$ cat src/rtl/vga_rx.sv
`timescale 1ns/1ps
// VGA timing receiver: checks h/v sync against nominal timing, locks after one
// clean frame, and emits pixel coordinates plus colour for the visible area.
//
// state  | meaning
// SEARCH | no timing reference; errors ignored, wait for v leading edge
// CHECK  | observing one full frame; any error restarts the observation
// LOCKED | timing trusted; pixels emitted, first error drops back to SEARCH
module vga_rx #(
    parameter int   H_DISP   = 800,
    parameter int   H_SYNC   = 128,
    parameter int   H_BACK   = 88,
    parameter int   H_TOTAL  = 1056,
    parameter int   V_DISP   = 600,
    parameter int   V_SYNC   = 4,
    parameter int   V_BACK   = 23,
    parameter int   V_TOTAL  = 628,
    parameter logic SYNC_POL = 1'b1,
    parameter int   C_DEPTH  = 4
) (
    input  logic                 clk,
    input  logic                 rst,
    input  logic                 h_sync_i,
    input  logic                 v_sync_i,
    input  logic [C_DEPTH-1:0]   vga_r_i,
    input  logic [C_DEPTH-1:0]   vga_g_i,
    input  logic [C_DEPTH-1:0]   vga_b_i,
    output logic                 pix_valid_o,
    output logic [10:0]          x_o,
    output logic [9:0]           y_o,
    output logic [3*C_DEPTH-1:0] rgb_o,
    output logic                 sof_o,
    output logic                 locked_o,
    output logic                 err_o,
    output logic [15:0]          frame_cnt_o,
    output logic [7:0]           err_cnt_o
);

    localparam int HW = $clog2(H_TOTAL + 1) + 1;
    localparam int VW = $clog2(V_TOTAL + 1) + 1;

    localparam logic [HW-1:0] H_TOT = HW'(H_TOTAL);
    localparam logic [HW-1:0] H_SYN = HW'(H_SYNC);
    localparam logic [HW-1:0] H_BEG = HW'(H_SYNC + H_BACK);
    localparam logic [HW-1:0] H_END = HW'(H_SYNC + H_BACK + H_DISP);
    localparam logic [VW-1:0] V_TOT = VW'(V_TOTAL);
    localparam logic [VW-1:0] V_SYN = VW'(V_SYNC);
    localparam logic [VW-1:0] V_BEG = VW'(V_SYNC + V_BACK);
    localparam logic [VW-1:0] V_END = VW'(V_SYNC + V_BACK + V_DISP);

    typedef enum logic [1:0] {
        SEARCH = 2'd0,
        CHECK  = 2'd1,
        LOCKED = 2'd2
    } state_t;

    state_t               state;
    state_t               state_nxt;
    logic                 err_hist;
    logic                 err_hist_nxt;
    logic                 h_prev;
    logic                 v_prev;
    logic [HW-1:0]        h_q;
    logic [HW-1:0]        h_cur;
    logic [VW-1:0]        v_q;
    logic [VW-1:0]        v_cur;
    logic                 h_act;
    logic                 v_act;
    logic                 h_lead;
    logic                 h_trail;
    logic                 v_lead;
    logic                 v_trail;
    logic                 line_err;
    logic                 frame_err;
    logic                 err_any;
    logic                 visible;
    logic                 pix_d;
    logic                 sof_d;
    logic                 err_d;
    logic [10:0]          x_d;
    logic [9:0]           y_d;
    logic [3*C_DEPTH-1:0] rgb_d;

    assign h_act   = (h_sync_i == SYNC_POL);
    assign v_act   = (v_sync_i == SYNC_POL);
    assign h_lead  = h_act & ~h_prev;
    assign h_trail = ~h_act & h_prev;
    assign v_lead  = v_act & ~v_prev;
    assign v_trail = ~v_act & v_prev;

    // h_cur / v_cur are the counts for the current cycle; h_q / v_q hold the previous cycle's
    always_comb begin
        h_cur = h_q;
        if (h_lead)
            h_cur = '0;
        else if (h_q != H_TOT)
            h_cur = h_q + 1'b1;
    end

    always_comb begin
        v_cur = v_q;
        if (v_lead)
            v_cur = '0;
        else if (h_lead && (v_q != V_TOT))
            v_cur = v_q + 1'b1;
    end

    assign line_err  = (h_lead && ((h_q + 1'b1) != H_TOT))
                     || ((h_cur == H_TOT) && (h_q != H_TOT))
                     || (h_trail && (h_cur != H_SYN));
    assign frame_err = (v_lead && ((v_q + 1'b1) != V_TOT))
                     || ((v_cur == V_TOT) && (v_q != V_TOT))
                     || (v_trail && (v_cur != V_SYN));
    assign err_any   = line_err | frame_err;

    always_ff @(posedge clk or negedge rst) begin
        if (!rst) begin
            h_prev <= 1'b0;
            v_prev <= 1'b0;
            h_q    <= '0;
            v_q    <= '0;
        end else begin
            h_prev <= h_act;
            v_prev <= v_act;
            h_q    <= h_cur;
            v_q    <= v_cur;
        end
    end

    always_ff @(posedge clk or negedge rst) begin
        if (!rst) begin
            state    <= SEARCH;
            err_hist <= 1'b0;
        end else begin
            state    <= state_nxt;
            err_hist <= err_hist_nxt;
        end
    end

    always_comb begin
        state_nxt    = state;
        err_hist_nxt = 1'b0;
        case (state)
            SEARCH: begin
                if (v_lead)
                    state_nxt = CHECK;
            end
            CHECK: begin
                err_hist_nxt = err_hist | err_any;
                if (v_lead) begin
                    state_nxt    = (err_hist || err_any) ? CHECK : LOCKED;
                    err_hist_nxt = 1'b0;
                end
            end
            LOCKED: begin
                if (err_any)
                    state_nxt = SEARCH;
            end
            default: state_nxt = SEARCH;
        endcase
    end

    always_comb begin
        visible = (h_cur >= H_BEG) && (h_cur < H_END) && (v_cur >= V_BEG) && (v_cur < V_END);
        pix_d   = visible && (state == LOCKED) && !err_any;
        sof_d   = pix_d && (h_cur == H_BEG) && (v_cur == V_BEG);
        err_d   = (state == LOCKED) && err_any;
        x_d     = '0;
        y_d     = '0;
        rgb_d   = '0;
        if (pix_d) begin
            x_d   = 11'(h_cur - H_BEG);
            y_d   = 10'(v_cur - V_BEG);
            rgb_d = {vga_r_i, vga_g_i, vga_b_i};
        end
    end

    always_ff @(posedge clk or negedge rst) begin
        if (!rst) begin
            pix_valid_o <= 1'b0;
            x_o         <= '0;
            y_o         <= '0;
            rgb_o       <= '0;
            sof_o       <= 1'b0;
            locked_o    <= 1'b0;
            err_o       <= 1'b0;
            frame_cnt_o <= '0;
            err_cnt_o   <= '0;
        end else begin
            pix_valid_o <= pix_d;
            x_o         <= x_d;
            y_o         <= y_d;
            rgb_o       <= rgb_d;
            sof_o       <= sof_d;
            locked_o    <= (state_nxt == LOCKED);
            err_o       <= err_d;
            if (sof_d)
                frame_cnt_o <= frame_cnt_o + 16'd1;
            if (err_d && (err_cnt_o != 8'hFF))
                err_cnt_o <= err_cnt_o + 8'd1;
        end
    end

endmodule

$ cat config.mk
export PLATFORM = asap7
export DESIGN_NAME = vga_rx
export DESIGN_NICKNAME = d
export VERILOG_FILES = /design/src/rtl/vga_rx.sv
export SDC_FILE = /design/constraint.sdc
export NUM_CORES = 1
export LEC_CHECK = 0
export ABC_AREA = 1
export BUFFER_PORTS_ARGS = -buffer_cell BUFx2_ASAP7_75t_R
export CAP_MARGIN = 20
export CELL_PAD_IN_SITES_DETAIL_PLACEMENT = 1
export CELL_PAD_IN_SITES_GLOBAL_PLACEMENT = 1
export CORE_MARGIN = 1
export CORE_UTILIZATION = 50
export CORNER = BC
export DETAILED_ROUTE_END_ITERATION = 8
export GPL_ROUTABILITY_DRIVEN = 0
export PLACE_DENSITY_LB_ADDON = 0.1
export SYNTH_ARGS = -nofsm -noshare
export SYNTH_HDL_FRONTEND = slang
export SYNTH_SLANG_ARGS = --single-unit
$ cat constraint.sdc
# times in ps, capacitances in fF
create_clock -name clk -period 470 [get_ports clk]
set_input_delay 94 -clock clk [delete_from_list [all_inputs] [get_ports clk]]
set_output_delay 94 -clock clk [all_outputs]
set_load 5 [all_outputs]
# == Word level (Yosys, flattened, before mapping) ==
# Cells that the tools add are included.
# op_classes
addsub,6
mul,0
div,0
magnitude_cmp,4
eq_ne,14
shift,0
muxes,14
n_bitwise,10
n_reduce_logical,23
# ops
cell,count
$mux W12,3
$mux W11,3
$ne A12 B11 Y1 const B,2
$ne A11 B10 Y1 const B,2
$add A16 B1 Y16 const B,1
$logic_and A1 B1 Y1,16
$add A12 B1 Y12 const B,1
$eq A12 B11 Y1 const B,1
$eq A12 B8 Y1 const B,1
$ge A12 B8 Y1 const B,1
$lt A12 B10 Y1 const B,1
$ne A12 B8 Y1 const B,1
$add A11 B1 Y11 const B,1
$eq A11 B10 Y1 const B,1
$eq A11 B5 Y1 const B,1
$ge A11 B5 Y1 const B,1
$lt A11 B10 Y1 const B,1
$ne A11 B3 Y1 const B,1
$sub A11 B8 Y11 const B,1
$mux W10,1
$sub A10 B5 Y10 const B,1
$add A8 B1 Y8 const B,1
$mux W2,4
$ne A8 B8 Y1 const B,1
other kinds (10),23
# totals
register_bits,89
latch_bits,0
ramBits,0
romBits,0
inputBits,16
output_inout_bits,61
mem_count,0

# == Depth between registers and ports, before layout ==
# Gate-level depths: netlist of the first run.
# depth
word_depth,15
ltp_mapped,19
depth_no_buf,17

# == Worst setup path after synthesis of the first run ==
# No wires, ideal clock.
# synth_path
path_type,input to register
from,input port h_sync_i
to,register frame_cnt_o[12]
setup_time_ps,15.0
t_arrival_ps,347.0
required_ps,455.0
path_slack_ps,108.0
cell_stages,16
path_buffers,2
path_cell_list,AND2x2 > INVx2 > AOI21x1 > BUFx6f > AND2x2 > OAI21x1 > NOR2x1 > NAND2x1 > NOR2x1 > NAND2x1 > NAND2x2 > NOR3x1 > NAND3x2 > BUFx6f > OAI21x1 > NAND2x2
# synth_via
elab_chain_cells,13
# synth_lines
item,line,source
from (decl),23,"input logic h_sync_i,"
"parallel branches: the longest is 12 deep, another holds $ge A11 B5 Y1",--,
$logic_and A1 B1 Y1 (*),166,sof_d = pix_d && (h_cur == H_BEG) && (v_cur == V_BEG);
to (signal assigned),198,frame_cnt_o <= frame_cnt_o + 16'd1;
to (decl),35,"output logic [15:0] frame_cnt_o,"
# Every way passes the cells marked *.
# A chain may end at the register's enable or synchronous reset.

# == Worst setup path in the final report of the first run ==
# layout_path
from,register v_q[4]
to,register y_o[7]
# layout_via
elab_chain_cells,12
# layout_lines
item,line,source
from (decl),65,logic [VW-1:0] v_q;
from (signal assigned),126,v_q <= v_cur;
"parallel branches: the longest is 11 deep, another holds $add A11 B1 Y11",--,
$mux W10 (*),171,if (pix_d) begin
named net y_d[7],81,logic [9:0] y_d;
to (signal assigned),192,y_o <= y_d;
to (decl),30,"output logic [9:0] y_o,"
# Mark *: on every way through the listed nets, which the timed path passes.

==> run_summary.xml, run 1 <==
<?xml version="1.0" encoding="UTF-8"?>
<metrics>
  <group name="critical_path">
    <metric name="crit_path_start_kind" unit="">register</metric>
    <metric name="timing.critical_path.to_type" unit="">register</metric>
    <metric name="critical_path_buf_inv_count" unit="">2</metric>
    <metric name="crit_required" unit="ps">507</metric>
    <metric name="cpPeakStageDelay" unit="ps">74</metric>
    <metric name="worst_path_max_delay_cell" unit="">DFFASRHQNx1</metric>
    <metric name="critical_path_arrival" unit="ps">441</metric>
    <metric name="criticalPathCategory" unit="">register to register</metric>
    <metric name="timing.critical_path.max_delay_family" unit="">simple AND/OR/NAND/NOR gates</metric>
    <metric name="worstPathCellList" unit="">NOR2x2 &gt; NAND2x1 &gt; INVx1 &gt; AOI21x1 &gt; NOR2x1 &gt; OAI21x1 &gt; NOR2x1 &gt; NAND2x1 &gt; NOR2x1 &gt; NAND2x1 &gt; NAND2x2 &gt; NOR3x1 &gt; NAND3x2 &gt; BUFx3 &gt; AOI21x1</metric>
    <metric name="critical_path_peak_fanout" unit="">18</metric>
  </group>
  <group name="grt">
    <metric name="globalRoute.totalOverflow" unit="">0</metric>
    <metric name="globalRouteTotalUtil" unit="%">9.392</metric>
    <metric name="grt_pass1_vias" unit="">5489</metric>
    <metric name="grt_start_max_net_pins" unit="">49</metric>
    <metric name="grt_first_pass_wirelength" unit="mm">2.791</metric>
    <metric name="grt_use_m4" unit="%">1.916</metric>
    <metric name="m2_usage" unit="%">21.54</metric>
    <metric name="use_m3" unit="%">19.73</metric>
    <metric name="grt_busiest_layer" unit="">M2</metric>
  </group>
  <group name="placement">
    <metric name="port-buffer-count" unit="">75</metric>
    <metric name="dp_worst_setup_slack" unit="ps">52.76</metric>
    <metric name="hpwlAfterDp" unit="mm">1.379</metric>
    <metric name="placement.cell_area" unit="um2">98.72</metric>
  </group>
  <group name="final_layout">
    <metric name="layout.cells.most_common" unit="">INVx1</metric>
    <metric name="multi_input_comb_area" unit="um2">47.05</metric>
    <metric name="nets" unit="">817</metric>
    <metric name="final_cell_mix" unit="">INVx1 (105), DFFASRHQNx1 (87), TIEHIx1 (87)</metric>
    <metric name="antennaDiodeCount" unit="">0</metric>
    <metric name="synth_to_final_area_change" unit="%">14.54</metric>
    <metric name="ratio_of_cells_with_drive_above_1_in_the_final_layout" unit="%">30.89</metric>
    <metric name="finalCoreUtilization" unit="%">59.08</metric>
    <metric name="nFillCells" unit="">1282</metric>
    <metric name="post_route_standard_cell_area_excluding_fillers" unit="um2">101.3</metric>
    <metric name="ff_latch_area" unit="um2">32.98</metric>
  </group>
  <group name="clocking">
    <metric name="clock-root-buffer" unit="">BUFx4</metric>
    <metric name="clk_path_buf_depth" unit="">2</metric>
    <metric name="cts_inserted_buffers" unit="">9</metric>
    <metric name="ctsHtreeMaxLevel" unit="">3</metric>
    <metric name="cts.sinks" unit="">87</metric>
    <metric name="clkLatencyLatePin" unit="ps">52</metric>
    <metric name="clkSlewWorstSetupHoldPaths" unit="ps">24</metric>
    <metric name="cts.repair_timing.setup_buffer_count" unit="">0</metric>
    <metric name="tritoncts" unit="">done</metric>
    <metric name="postCtsResizedCells" unit="">0</metric>
    <metric name="cts_hold_buf" unit="">0</metric>
  </group>
  <group name="detailed_routing">
    <metric name="ant_nets" unit="">0</metric>
    <metric name="dr.pass1.iters" unit="">3</metric>
    <metric name="vias" unit="">5527</metric>
    <metric name="m3_wirelength" unit="um">860</metric>
    <metric name="m4WireLength" unit="um">109</metric>
    <metric name="route.detailed.vias_per_inst" unit="">6.127</metric>
    <metric name="m2_length" unit="um">676</metric>
    <metric name="wire_per_inst" unit="um">1.867</metric>
    <metric name="postRouteWirelength" unit="mm">1.684</metric>
    <metric name="dr_drc_count" unit="">0</metric>
    <metric name="drt_first_iter_violations" unit="">93</metric>
  </group>
  <group name="timing">
    <metric name="timing.final.setup_violations" unit="">0</metric>
    <metric name="max_clock_freq" unit="GHz">2.478</metric>
    <metric name="slew_at_the_pin_closest_to_its_max_slew_limit" unit="ps">186.6</metric>
    <metric name="layout_setup_ws" unit="ps">66.41</metric>
    <metric name="number_of_hold_violations_in_the_final_report" unit="">0</metric>
    <metric name="period_utilization_post_route" unit="%">85.87</metric>
    <metric name="number_of_max_slew_violations_in_the_final_report" unit="">0</metric>
    <metric name="timing.final.crit_period" unit="ps">403.6</metric>
    <metric name="grt_setup_unrepaired" unit="">no</metric>
    <metric name="slew_headroom" unit="%">41.68</metric>
    <metric name="skew" unit="ps">4.785</metric>
    <metric name="tns" unit="ps">0</metric>
  </group>
  <group name="min_path">
    <metric name="worst_min_delay_path_class" unit="">register to register</metric>
  </group>
  <group name="logic_synthesis">
    <metric name="syn_inst" unit="">641</metric>
    <metric name="post_synthesis_instance_area" unit="um2">88.44</metric>
    <metric name="ys_seq_elements" unit="">87</metric>
    <metric name="synth.distinct_cells" unit="">36</metric>
    <metric name="yosys_warnings" unit="">1</metric>
    <metric name="avgSynthCellArea" unit="um2">0.1380</metric>
    <metric name="synth_sequential_area_ratio" unit="%">37.29</metric>
  </group>
  <group name="pwr">
    <metric name="power_density" unit="nW/um2">5470</metric>
    <metric name="net-switching-power" unit="mW">0.2438</metric>
    <metric name="switching_share" unit="%">44.01</metric>
    <metric name="power.internal" unit="mW">0.3102</metric>
    <metric name="power_share_of_the_sequential_group" unit="%">38.5</metric>
    <metric name="ir_drop" unit="mV">1.638</metric>
    <metric name="power.leakage" unit="nW">52.18</metric>
    <metric name="power_frac_clock" unit="%">33.3</metric>
    <metric name="pwr-share-comb" unit="%">28.2</metric>
    <metric name="power" unit="mW">0.5541</metric>
  </group>
  <group name="outcome">
    <metric name="run_status" unit="">complete, no violations</metric>
  </group>
  <group name="floorplan">
    <metric name="core-area" unit="um2">171.5</metric>
    <metric name="die_h" unit="um">15.30</metric>
    <metric name="io_pins" unit="">77</metric>
    <metric name="die_width" unit="um">15.30</metric>
    <metric name="std_cell_rows" unit="">48</metric>
    <metric name="design.die.area" unit="um2">234.1</metric>
    <metric name="start_util" unit="%">51.58</metric>
  </group>
  <group name="flow_run">
    <metric name="cap_violations" unit="">0</metric>
  </group>
</metrics>
==> final cells by class <==
cell class,count,share of cell area (%)
sequential,87,32.56
tie,88,3.800
tap,96,2.763
timing repair buffer,84,6.290
inverter,123,5.599
multi-input combinational,408,46.44
clock buffer,9,0.9067
clock inverter,7,1.641
==> cell usage after synthesis <==
master,n,share of area [%]
BUFx4f,2,0.26
AND2x2,37,3.7
BUFx5,2,0.26
BUFx12f,1,0.30
OA21x2,8,0.92
NOR2x1,76,7.5
INVx1,105,5.2
INVx3,2,0.16
NOR3x2,2,0.66
XOR2x1,1,0.20
AND2x4,2,0.33
NOR2x2,12,2.0
AOI21x1,29,3.8
OR3x1,3,0.30
NAND3x1,12,2.2
OAI21x1,41,5.4
NAND2x1,69,6.8
BUFx3,2,0.20
INVx2,16,1.1
AND3x1,16,1.6
OR2x2,3,0.30
BUFx2,4,0.33
AND5x1,1,0.13
NOR3x1,9,1.6
OR4x1,4,0.46
AND4x1,4,0.46
NAND2x2,27,4.5
BUFx6f,10,1.6
TIEHIx1,1,0.049
TIELOx1,1,0.049
AO21x1,10,0.99
AOI211x1,1,0.20
OAI22x1,1,0.16
DFFASRHQNx1,87,37
XOR2x2,28,5.1
NAND3x2,12,4.0
==> kinds of logic (layout without fill, tap and decap cells) <==
group,after synthesis,count (layout),synth area share [%]
compound gates,90,90,11.51
xor+xnor,29,29,5.275
buf+inv,144,223,9.413
other cells,2,88,0.09891
flops,87,87,37.29
simple gates,289,289,36.42
==> power groups by stage <==
| stage | registers [mW] | clock network, mW | logic (mW) |
|---|---|---|---|
| floorplan | 0.214 | 0 | 0.135 |
| global placement | 0.219 | 0 | 0.155 |
| detailed placement | 0.220 | 0 | 0.157 |
| CTS | 0.214 | 0.188 | 0.157 |
| global route | 0.215 | 0.197 | 0.164 |
| finish | 0.213 | 0.184 | 0.156 |
==> worst paths after layout <==
check / from / end / slack (ps) / depth (start not counted)
worst min-delay path: err_cnt_o[3] / err_cnt_o[3] / 39 / 1
worst max register to register: v_q[4] / y_o[7] / 66 / 15
min in group asynchronous: rst / v_q[7] / 66 / 1
worst min register to register: err_cnt_o[3] / err_cnt_o[3] / 39 / 1
worst max-delay path: v_q[4] / y_o[7] / 66 / 15
max in group asynchronous: rst / y_o[7] / 298 / 2
==> per-layer routing <==
metal	up-vias	share of wire (%)
M7	-	0
M1	2162	-
M6	0	0
M2	3133	40
M4	36	6.5
M5	0	2.3
M3	196	51
==> sequential cells by signal (all words and copies together) (netlist names) <==
signal       count
pix_valid_o      1
y_o             10
x_o             10
locked_o         1
sof_o            1
err_hist         1
v_q             11
rgb_o           12
h_q             12
err_o            1
v_prev           1
err_cnt_o        8
state            1
h_prev           1
frame_cnt_o     16
==> worst register-to-register path, stage by stage (launching register included) <==
cell and delay (ps):
DFFASRHQNx1 74, NOR2x2 21, NAND2x1 18, INVx1 10, AOI21x1 48, NOR2x1 28
OAI21x1 24, NOR2x1 12, NAND2x1 15, NOR2x1 11, NAND2x1 14, NAND2x2 11
NOR3x1 21, NAND3x2 32, BUFx3 38, AOI21x1 11
==> per-stage QoR <==
stage                     std cells  hold slack (ps)
after floorplan                 727            36.93
after global placement          886            37.86
after global routing            902            38.10
after CTS                       902            38.83
final                           902            38.86
after detailed placement        886            38.42
Note: power is estimated with default switching activity, not from simulation.
==> run 2, diff against run 1 <==
Settings changed: ABC_CLOCK_PERIOD_IN_PS set to 500, CORE_MARGIN 1 to not set.
Clock period 470 ps to 500 ps, I/O delays scaled along.
==> run 2 against run 1 <==
Compared with the run above:
- clock-buffer cell count stayed put
- critical path type unchanged
- combinational power is 5% lower
- clock power is 8% lower
- die area stayed put
- largest power group unchanged
- critical path depth stayed put
- power is 6.6% lower
- critical endpoint is now frame_cnt_o[2]
- clock skew is 0.20 ps higher
- core utilization is 0.11 points lower
- final cell count is 0.11% lower
- first-iteration DRC count is 11% higher
==> run_summary.xml, run 2 (synthesized netlist as in run 1, its figures left out) <==
<?xml version="1.0" encoding="UTF-8"?>
<metrics>
  <group name="grt">
    <metric name="grt_first_pass_wirelength" unit="mm">2.830</metric>
    <metric name="globalRouteTotalUtil" unit="%">9.592</metric>
    <metric name="globalRoute.totalOverflow" unit="">0</metric>
    <metric name="grt_pass1_vias" unit="">5643</metric>
    <metric name="grt_start_max_net_pins" unit="">56</metric>
  </group>
  <group name="clocking">
    <metric name="ctsHtreeMaxLevel" unit="">3</metric>
    <metric name="cts_inserted_buffers" unit="">9</metric>
    <metric name="postCtsResizedCells" unit="">0</metric>
    <metric name="cts_hold_buf" unit="">0</metric>
    <metric name="cts.sinks" unit="">87</metric>
    <metric name="cts.repair_timing.setup_buffer_count" unit="">0</metric>
    <metric name="tritoncts" unit="">done</metric>
    <metric name="clkLatencyLatePin" unit="ps">51</metric>
    <metric name="clock-root-buffer" unit="">BUFx4</metric>
    <metric name="clkSlewWorstSetupHoldPaths" unit="ps">23</metric>
    <metric name="clk_path_buf_depth" unit="">2</metric>
  </group>
  <group name="final_layout">
    <metric name="finalCoreUtilization" unit="%">58.97</metric>
    <metric name="nFillCells" unit="">1267</metric>
    <metric name="layout.cells.most_common" unit="">INVx1</metric>
    <metric name="ratio_of_cells_with_drive_above_1_in_the_final_layout" unit="%">30.81</metric>
    <metric name="antennaDiodeCount" unit="">0</metric>
    <metric name="nets" unit="">816</metric>
    <metric name="reg.largest.list" unit="">frame_cnt_o x16, h_q x12, rgb_o x12</metric>
    <metric name="synth_to_final_area_change" unit="%">14.33</metric>
    <metric name="largest_register_ffs" unit="">16</metric>
    <metric name="final_cell_mix" unit="">INVx1 (105), DFFASRHQNx1 (87), TIEHIx1 (87)</metric>
    <metric name="max_flop_register" unit="">frame_cnt_o</metric>
    <metric name="finalNonFillerCells" unit="">901</metric>
  </group>
  <group name="floorplan">
    <metric name="die_width" unit="um">15.30</metric>
    <metric name="std_cell_rows" unit="">48</metric>
    <metric name="die_h" unit="um">15.30</metric>
    <metric name="start_util" unit="%">51.58</metric>
    <metric name="design.die.area" unit="um2">234.1</metric>
    <metric name="io_pins" unit="">77</metric>
    <metric name="core-area" unit="um2">171.5</metric>
  </group>
  <group name="timing">
    <metric name="max_clock_freq" unit="GHz">2.485</metric>
    <metric name="period_utilization_post_route" unit="%">80.48</metric>
    <metric name="slew_headroom" unit="%">31.00</metric>
    <metric name="timing.final.setup_violations" unit="">0</metric>
    <metric name="tns" unit="ps">0</metric>
    <metric name="layout_setup_ws" unit="ps">97.60</metric>
    <metric name="skew" unit="ps">4.985</metric>
    <metric name="grt_setup_unrepaired" unit="">no</metric>
    <metric name="timing.final.crit_period" unit="ps">402.4</metric>
    <metric name="number_of_max_slew_violations_in_the_final_report" unit="">0</metric>
    <metric name="number_of_hold_violations_in_the_final_report" unit="">0</metric>
    <metric name="slew_at_the_pin_closest_to_its_max_slew_limit" unit="ps">220.8</metric>
  </group>
  <group name="min_path">
    <metric name="hp-start" unit="">err_cnt_o[5]</metric>
    <metric name="worst_min_delay_path_class" unit="">register to register</metric>
    <metric name="number_of_cells_on_the_worst_hold_path" unit="">1</metric>
    <metric name="timing.hold.worst_endpoint" unit="">err_cnt_o[5]</metric>
  </group>
  <group name="critical_path">
    <metric name="timing.rr.start" unit="">v_q[4]</metric>
    <metric name="r2r-end" unit="">frame_cnt_o[2]</metric>
    <metric name="cpPeakStageDelay" unit="ps">74</metric>
    <metric name="worstPathCellList" unit="">NOR2x2 &gt; NAND2x1 &gt; INVx1 &gt; AOI21x1 &gt; AND2x2 &gt; OAI21x1 &gt; NOR2x1 &gt; NAND2x1 &gt; NOR2x1 &gt; NAND2x1 &gt; NAND2x2 &gt; NOR3x1 &gt; NAND3x2 &gt; OAI21x1 &gt; NAND2x2</metric>
    <metric name="ff2ff_setup_slack" unit="ps">98</metric>
    <metric name="crit_path_start_kind" unit="">register</metric>
    <metric name="worst_path_max_delay_cell" unit="">DFFASRHQNx1</metric>
    <metric name="critical_path_arrival" unit="ps">440</metric>
    <metric name="reg2reg_depth" unit="">15</metric>
    <metric name="critical_path_peak_fanout" unit="">22</metric>
    <metric name="timing.critical_path.to_type" unit="">register</metric>
    <metric name="criticalPathCategory" unit="">register to register</metric>
    <metric name="crit_required" unit="ps">537</metric>
    <metric name="crit_top_cell" unit="">NAND2x1</metric>
  </group>
  <group name="flow_run">
    <metric name="cap_violations" unit="">0</metric>
  </group>
  <group name="detailed_routing">
    <metric name="wire_per_inst" unit="um">1.940</metric>
    <metric name="ant_nets" unit="">0</metric>
    <metric name="postRouteWirelength" unit="mm">1.748</metric>
    <metric name="m3_wirelength" unit="um">930</metric>
    <metric name="dr_drc_count" unit="">0</metric>
    <metric name="route.detailed.vias_per_inst" unit="">6.179</metric>
    <metric name="m4WireLength" unit="um">110</metric>
    <metric name="drt_first_iter_violations" unit="">103</metric>
    <metric name="m2_length" unit="um">676</metric>
    <metric name="vias" unit="">5567</metric>
    <metric name="dr.pass1.iters" unit="">4</metric>
  </group>
  <group name="pwr">
    <metric name="ir_drop" unit="mV">1.830</metric>
    <metric name="power.leakage" unit="nW">51.95</metric>
    <metric name="power_density" unit="nW/um2">5119</metric>
  </group>
  <group name="placement">
    <metric name="dp_worst_setup_slack" unit="ps">55.98</metric>
    <metric name="port-buffer-count" unit="">75</metric>
    <metric name="dpl.cell_count" unit="">885</metric>
    <metric name="hpwlAfterDp" unit="mm">1.441</metric>
  </group>
  <group name="outcome">
    <metric name="run_status" unit="">complete, no violations</metric>
  </group>
</metrics>
[run 2: critical path: cells and delay by family (launching register included)]
| family | cells | cell delay, ps |
|---|---|---|
| buffers and inverters | 1 | 10 |
| flip-flops | 1 | 74 |
| AND/OR/NAND/NOR | 11 | 207 |
| AO/OA/AOI/OAI | 3 | 82 |
[run 2: how the worst max path moves through the flow]
stage / endpoint / startpoint / slack [ps]
2_1_floorplan: frame_cnt_o[12] / h_sync_i / 132
3_3_place_gp: frame_cnt_o[7] / h_sync_i / 61
3_5_place_dp: frame_cnt_o[8] / h_sync_i / 56
4_1_cts: frame_cnt_o[11] / v_q[4] / 103
5_1_grt: frame_cnt_o[11] / v_q[4] / 85
6_report: frame_cnt_o[2] / v_q[4] / 98
[run 2: metrics by stage]
stage / hold WS (ps) / total power, mW / cell area, um2
detailed placement: 38.37 / 0.3539 / 98.58
global placement: 37.84 / 0.3512 / 98.58
CTS: 38.73 / 0.5207 / 101.1
global route: 39.77 / 0.5365 / 101.1
floorplan: 36.93 / 0.3279 / 92.20
finish: 38.63 / 0.5176 / 101.1
[run 2: layer usage]
layer	vias to the layer above	track usage, %	part of all wire, %
M1	2161	-	-
M2	3151	21.10	39
M3	219	21.19	53
M4	36	2.052	6.3
M5	0	2.064	1.7
M6	0	0	0
M7	-	0	0
[run 2: final cells by class]
class                           instances  area, um2  area share, %
Sequential cell                        87      32.98          32.62
Inverter                              123      5.672          5.609
Clock inverter                          7      1.618          1.601
Multi-Input combinational cell        408      47.05          46.53
Tie cell                               88      3.849          3.807
Tap cell                               96      2.799          2.769
Timing Repair Buffer                   83      6.226          6.157
Clock buffer                            9     0.9185         0.9084
[run 2: where the power goes]
group | switching, mW | total, mW | leakage [nW] | internal [mW]
clock network | 0.112 | 0.169 | 1.37 | 0.0576
logic | 0.0968 | 0.148 | 41.6 | 0.0507
registers | 0.0188 | 0.201 | 8.97 | 0.182
total | 0.227 | 0.518 | 52.0 | 0.290
==> run 3, diff against run 2 <==
Settings changed: ABC_CLOCK_PERIOD_IN_PS 500 to 400, CORE_UTILIZATION 50 to 48.
Clock period 500 ps to 400 ps, I/O delays scaled along.
==> run 3 against run 2 <==
Compared with the run above:
- sequential share of layout area decreased by 0.17 points
- flip-flop and latch count did not move
- core utilization is 2.1 points lower
- via count is 0.90% lower
- clock power up 27%
- final cell count up 0.55%
- highest routed layer unchanged
- register-to-register slack got worse by 77 ps
- die area is 3.6% higher
- first-iteration DRC count increased by 29%
- routed wire length fell by 3.7%
==> run_summary.xml, run 3 (synthesized netlist as in run 1, its figures left out) <==
<?xml version="1.0" encoding="UTF-8"?>
<metrics>
  <group name="critical_path">
    <metric name="timing.critical_path.to_type" unit="">register</metric>
    <metric name="critical_path_arrival" unit="ps">416</metric>
    <metric name="criticalPathCategory" unit="">register to register</metric>
    <metric name="crit_required" unit="ps">436</metric>
    <metric name="ff2ff_setup_slack" unit="ps">20</metric>
    <metric name="crit_path_start_kind" unit="">register</metric>
    <metric name="critical_path_peak_fanout" unit="">21</metric>
  </group>
  <group name="final_layout">
    <metric name="largest_register_ffs" unit="">16</metric>
    <metric name="ratio_of_cells_with_drive_above_1_in_the_final_layout" unit="%">31.06</metric>
    <metric name="layout.cells.most_common" unit="">INVx1</metric>
    <metric name="reg.largest.list" unit="">frame_cnt_o x16, h_q x12, rgb_o x12</metric>
    <metric name="synth_to_final_area_change" unit="%">14.92</metric>
    <metric name="antennaDiodeCount" unit="">0</metric>
    <metric name="nets" unit="">819</metric>
    <metric name="finalCoreUtilization" unit="%">56.91</metric>
    <metric name="nFillCells" unit="">1358</metric>
    <metric name="final_cell_mix" unit="">INVx1 (105), DFFASRHQNx1 (87), TIEHIx1 (87)</metric>
    <metric name="max_flop_register" unit="">frame_cnt_o</metric>
  </group>
  <group name="timing">
    <metric name="period_utilization_post_route" unit="%">94.93</metric>
    <metric name="timing.final.setup_violations" unit="">0</metric>
    <metric name="tns" unit="ps">0</metric>
    <metric name="slew_headroom" unit="%">56.65</metric>
    <metric name="grt_setup_unrepaired" unit="">no</metric>
    <metric name="skew" unit="ps">3.967</metric>
    <metric name="timing.final.crit_period" unit="ps">379.7</metric>
    <metric name="slew_at_the_pin_closest_to_its_max_slew_limit" unit="ps">138.7</metric>
    <metric name="layout_setup_ws" unit="ps">20.27</metric>
    <metric name="number_of_max_slew_violations_in_the_final_report" unit="">0</metric>
    <metric name="number_of_hold_violations_in_the_final_report" unit="">0</metric>
    <metric name="max_clock_freq" unit="GHz">2.633</metric>
  </group>
  <group name="placement">
    <metric name="hpwlAfterDp" unit="mm">1.363</metric>
    <metric name="port-buffer-count" unit="">75</metric>
    <metric name="dp_worst_setup_slack" unit="ps">15.60</metric>
  </group>
  <group name="clocking">
    <metric name="postCtsResizedCells" unit="">0</metric>
    <metric name="tritoncts" unit="">done</metric>
    <metric name="clk_path_buf_depth" unit="">2</metric>
    <metric name="cts.sinks" unit="">87</metric>
    <metric name="cts_hold_buf" unit="">0</metric>
    <metric name="ctsHtreeMaxLevel" unit="">3</metric>
    <metric name="cts_inserted_buffers" unit="">9</metric>
    <metric name="clkLatencyLatePin" unit="ps">50</metric>
    <metric name="cts.repair_timing.setup_buffer_count" unit="">0</metric>
    <metric name="clkSlewWorstSetupHoldPaths" unit="ps">23</metric>
    <metric name="clock-root-buffer" unit="">BUFx4</metric>
  </group>
  <group name="floorplan">
    <metric name="die_width" unit="um">15.57</metric>
    <metric name="die_h" unit="um">15.57</metric>
    <metric name="io_pins" unit="">77</metric>
    <metric name="start_util" unit="%">49.52</metric>
    <metric name="design.die.area" unit="um2">242.5</metric>
    <metric name="std_cell_rows" unit="">49</metric>
    <metric name="core-area" unit="um2">178.6</metric>
  </group>
  <group name="grt">
    <metric name="grt_first_pass_wirelength" unit="mm">2.780</metric>
    <metric name="grt_pass1_vias" unit="">5507</metric>
    <metric name="grt_start_max_net_pins" unit="">51</metric>
    <metric name="globalRoute.totalOverflow" unit="">0</metric>
    <metric name="globalRouteTotalUtil" unit="%">8.882</metric>
  </group>
  <group name="detailed_routing">
    <metric name="drt_first_iter_violations" unit="">133</metric>
    <metric name="m2_length" unit="um">705</metric>
    <metric name="wire_per_inst" unit="um">1.859</metric>
    <metric name="vias" unit="">5517</metric>
    <metric name="m3_wirelength" unit="um">847</metric>
    <metric name="postRouteWirelength" unit="mm">1.684</metric>
    <metric name="ant_nets" unit="">0</metric>
    <metric name="dr.pass1.iters" unit="">2</metric>
    <metric name="route.detailed.vias_per_inst" unit="">6.089</metric>
    <metric name="m4WireLength" unit="um">101</metric>
    <metric name="dr_drc_count" unit="">0</metric>
  </group>
  <group name="flow_run">
    <metric name="cap_violations" unit="">0</metric>
  </group>
  <group name="pwr">
    <metric name="power_density" unit="nW/um2">6395</metric>
    <metric name="power" unit="mW">0.6500</metric>
    <metric name="power.leakage" unit="nW">52.63</metric>
    <metric name="ir_drop" unit="mV">2.055</metric>
  </group>
  <group name="outcome">
    <metric name="run_status" unit="">complete, no violations</metric>
  </group>
  <group name="min_path">
    <metric name="worst_min_delay_path_class" unit="">input pin to register</metric>
  </group>
</metrics>
run 3: cell count changes in the layout (fill, tap and decap cells not counted):
cell | previous run | this run
BUFx6f | 1 | 4
CKINVDCx8 | 1 | 0
CKINVDCx10 | 0 | 1
run 3: path summary, 6_finish.rpt:
kind / cells past startpoint / from / endpoint
setup / recovery: 17 / v_q[0] / frame_cnt_o[3]
hold / removal: 1 / h_sync_i / h_prev
setup reg to reg: 17 / v_q[0] / frame_cnt_o[3]
hold reg to reg: 1 / err_cnt_o[3] / err_cnt_o[3]
max in group asynchronous: 2 / rst / rgb_o[7]
min in group asynchronous: 1 / rst / v_q[0]
run 3: routing by layer:
| layer | track usage [%] | vias to the layer above | part of all wire [%] |
|---|---|---|---|
| M2 | 20.81 | 3121 | 42 |
| M7 | 0 | - | 0 |
| M5 | 1.730 | 0 | 1.7 |
| M3 | 18.35 | 197 | 50 |
| M6 | 0 | 0 | 0 |
| M4 | 2.247 | 32 | 6.0 |
| M1 | - | 2167 | - |
run 3: power by group:
part,internal [mW],switching [mW],leakage [nW]
Sequential,0.227,0.0236,8.97
Combinational,0.0640,0.120,42.3
Clock,0.0731,0.142,1.40
Total,0.364,0.285,52.6
run 3: cell type report:
type / count / area [um2] / area share, %
clock buffers: 9 / 0.9185 / 0.9037
clock inverters: 7 / 1.648 / 1.621
flip-flops and latches: 87 / 32.98 / 32.45
repair buffers: 86 / 6.663 / 6.556
multi-input cells: 408 / 47.05 / 46.29
inverters: 123 / 5.672 / 5.580
well taps: 98 / 2.858 / 2.812
tie cells: 88 / 3.849 / 3.787
run 3: stage by stage:
step	hold WS [ps]	instance area, um2	cells
6_report	28.17	101.6	906
5_1_grt	24.60	101.6	906
4_1_cts	26.20	101.6	906
3_5_place_dp	38.37	99.07	890
3_3_place_gp	37.73	99.07	890
2_1_floorplan	36.93	92.20	727
run 3: critical path: stages (launching register included):
cell	delay, ps
DFFASRHQNx1	73
NOR2x2	20
NAND2x2	21
NOR2x2	21
NAND2x2	18
NAND2x1	14
NAND2x1	12
NAND2x1	14
NAND2x1	15
NOR2x1	15
NAND2x2	14
OAI21x1	12
NAND2x2	14
NOR3x1	20
NAND3x2	17
BUFx6f	24
OAI21x1	15
NAND2x2	11
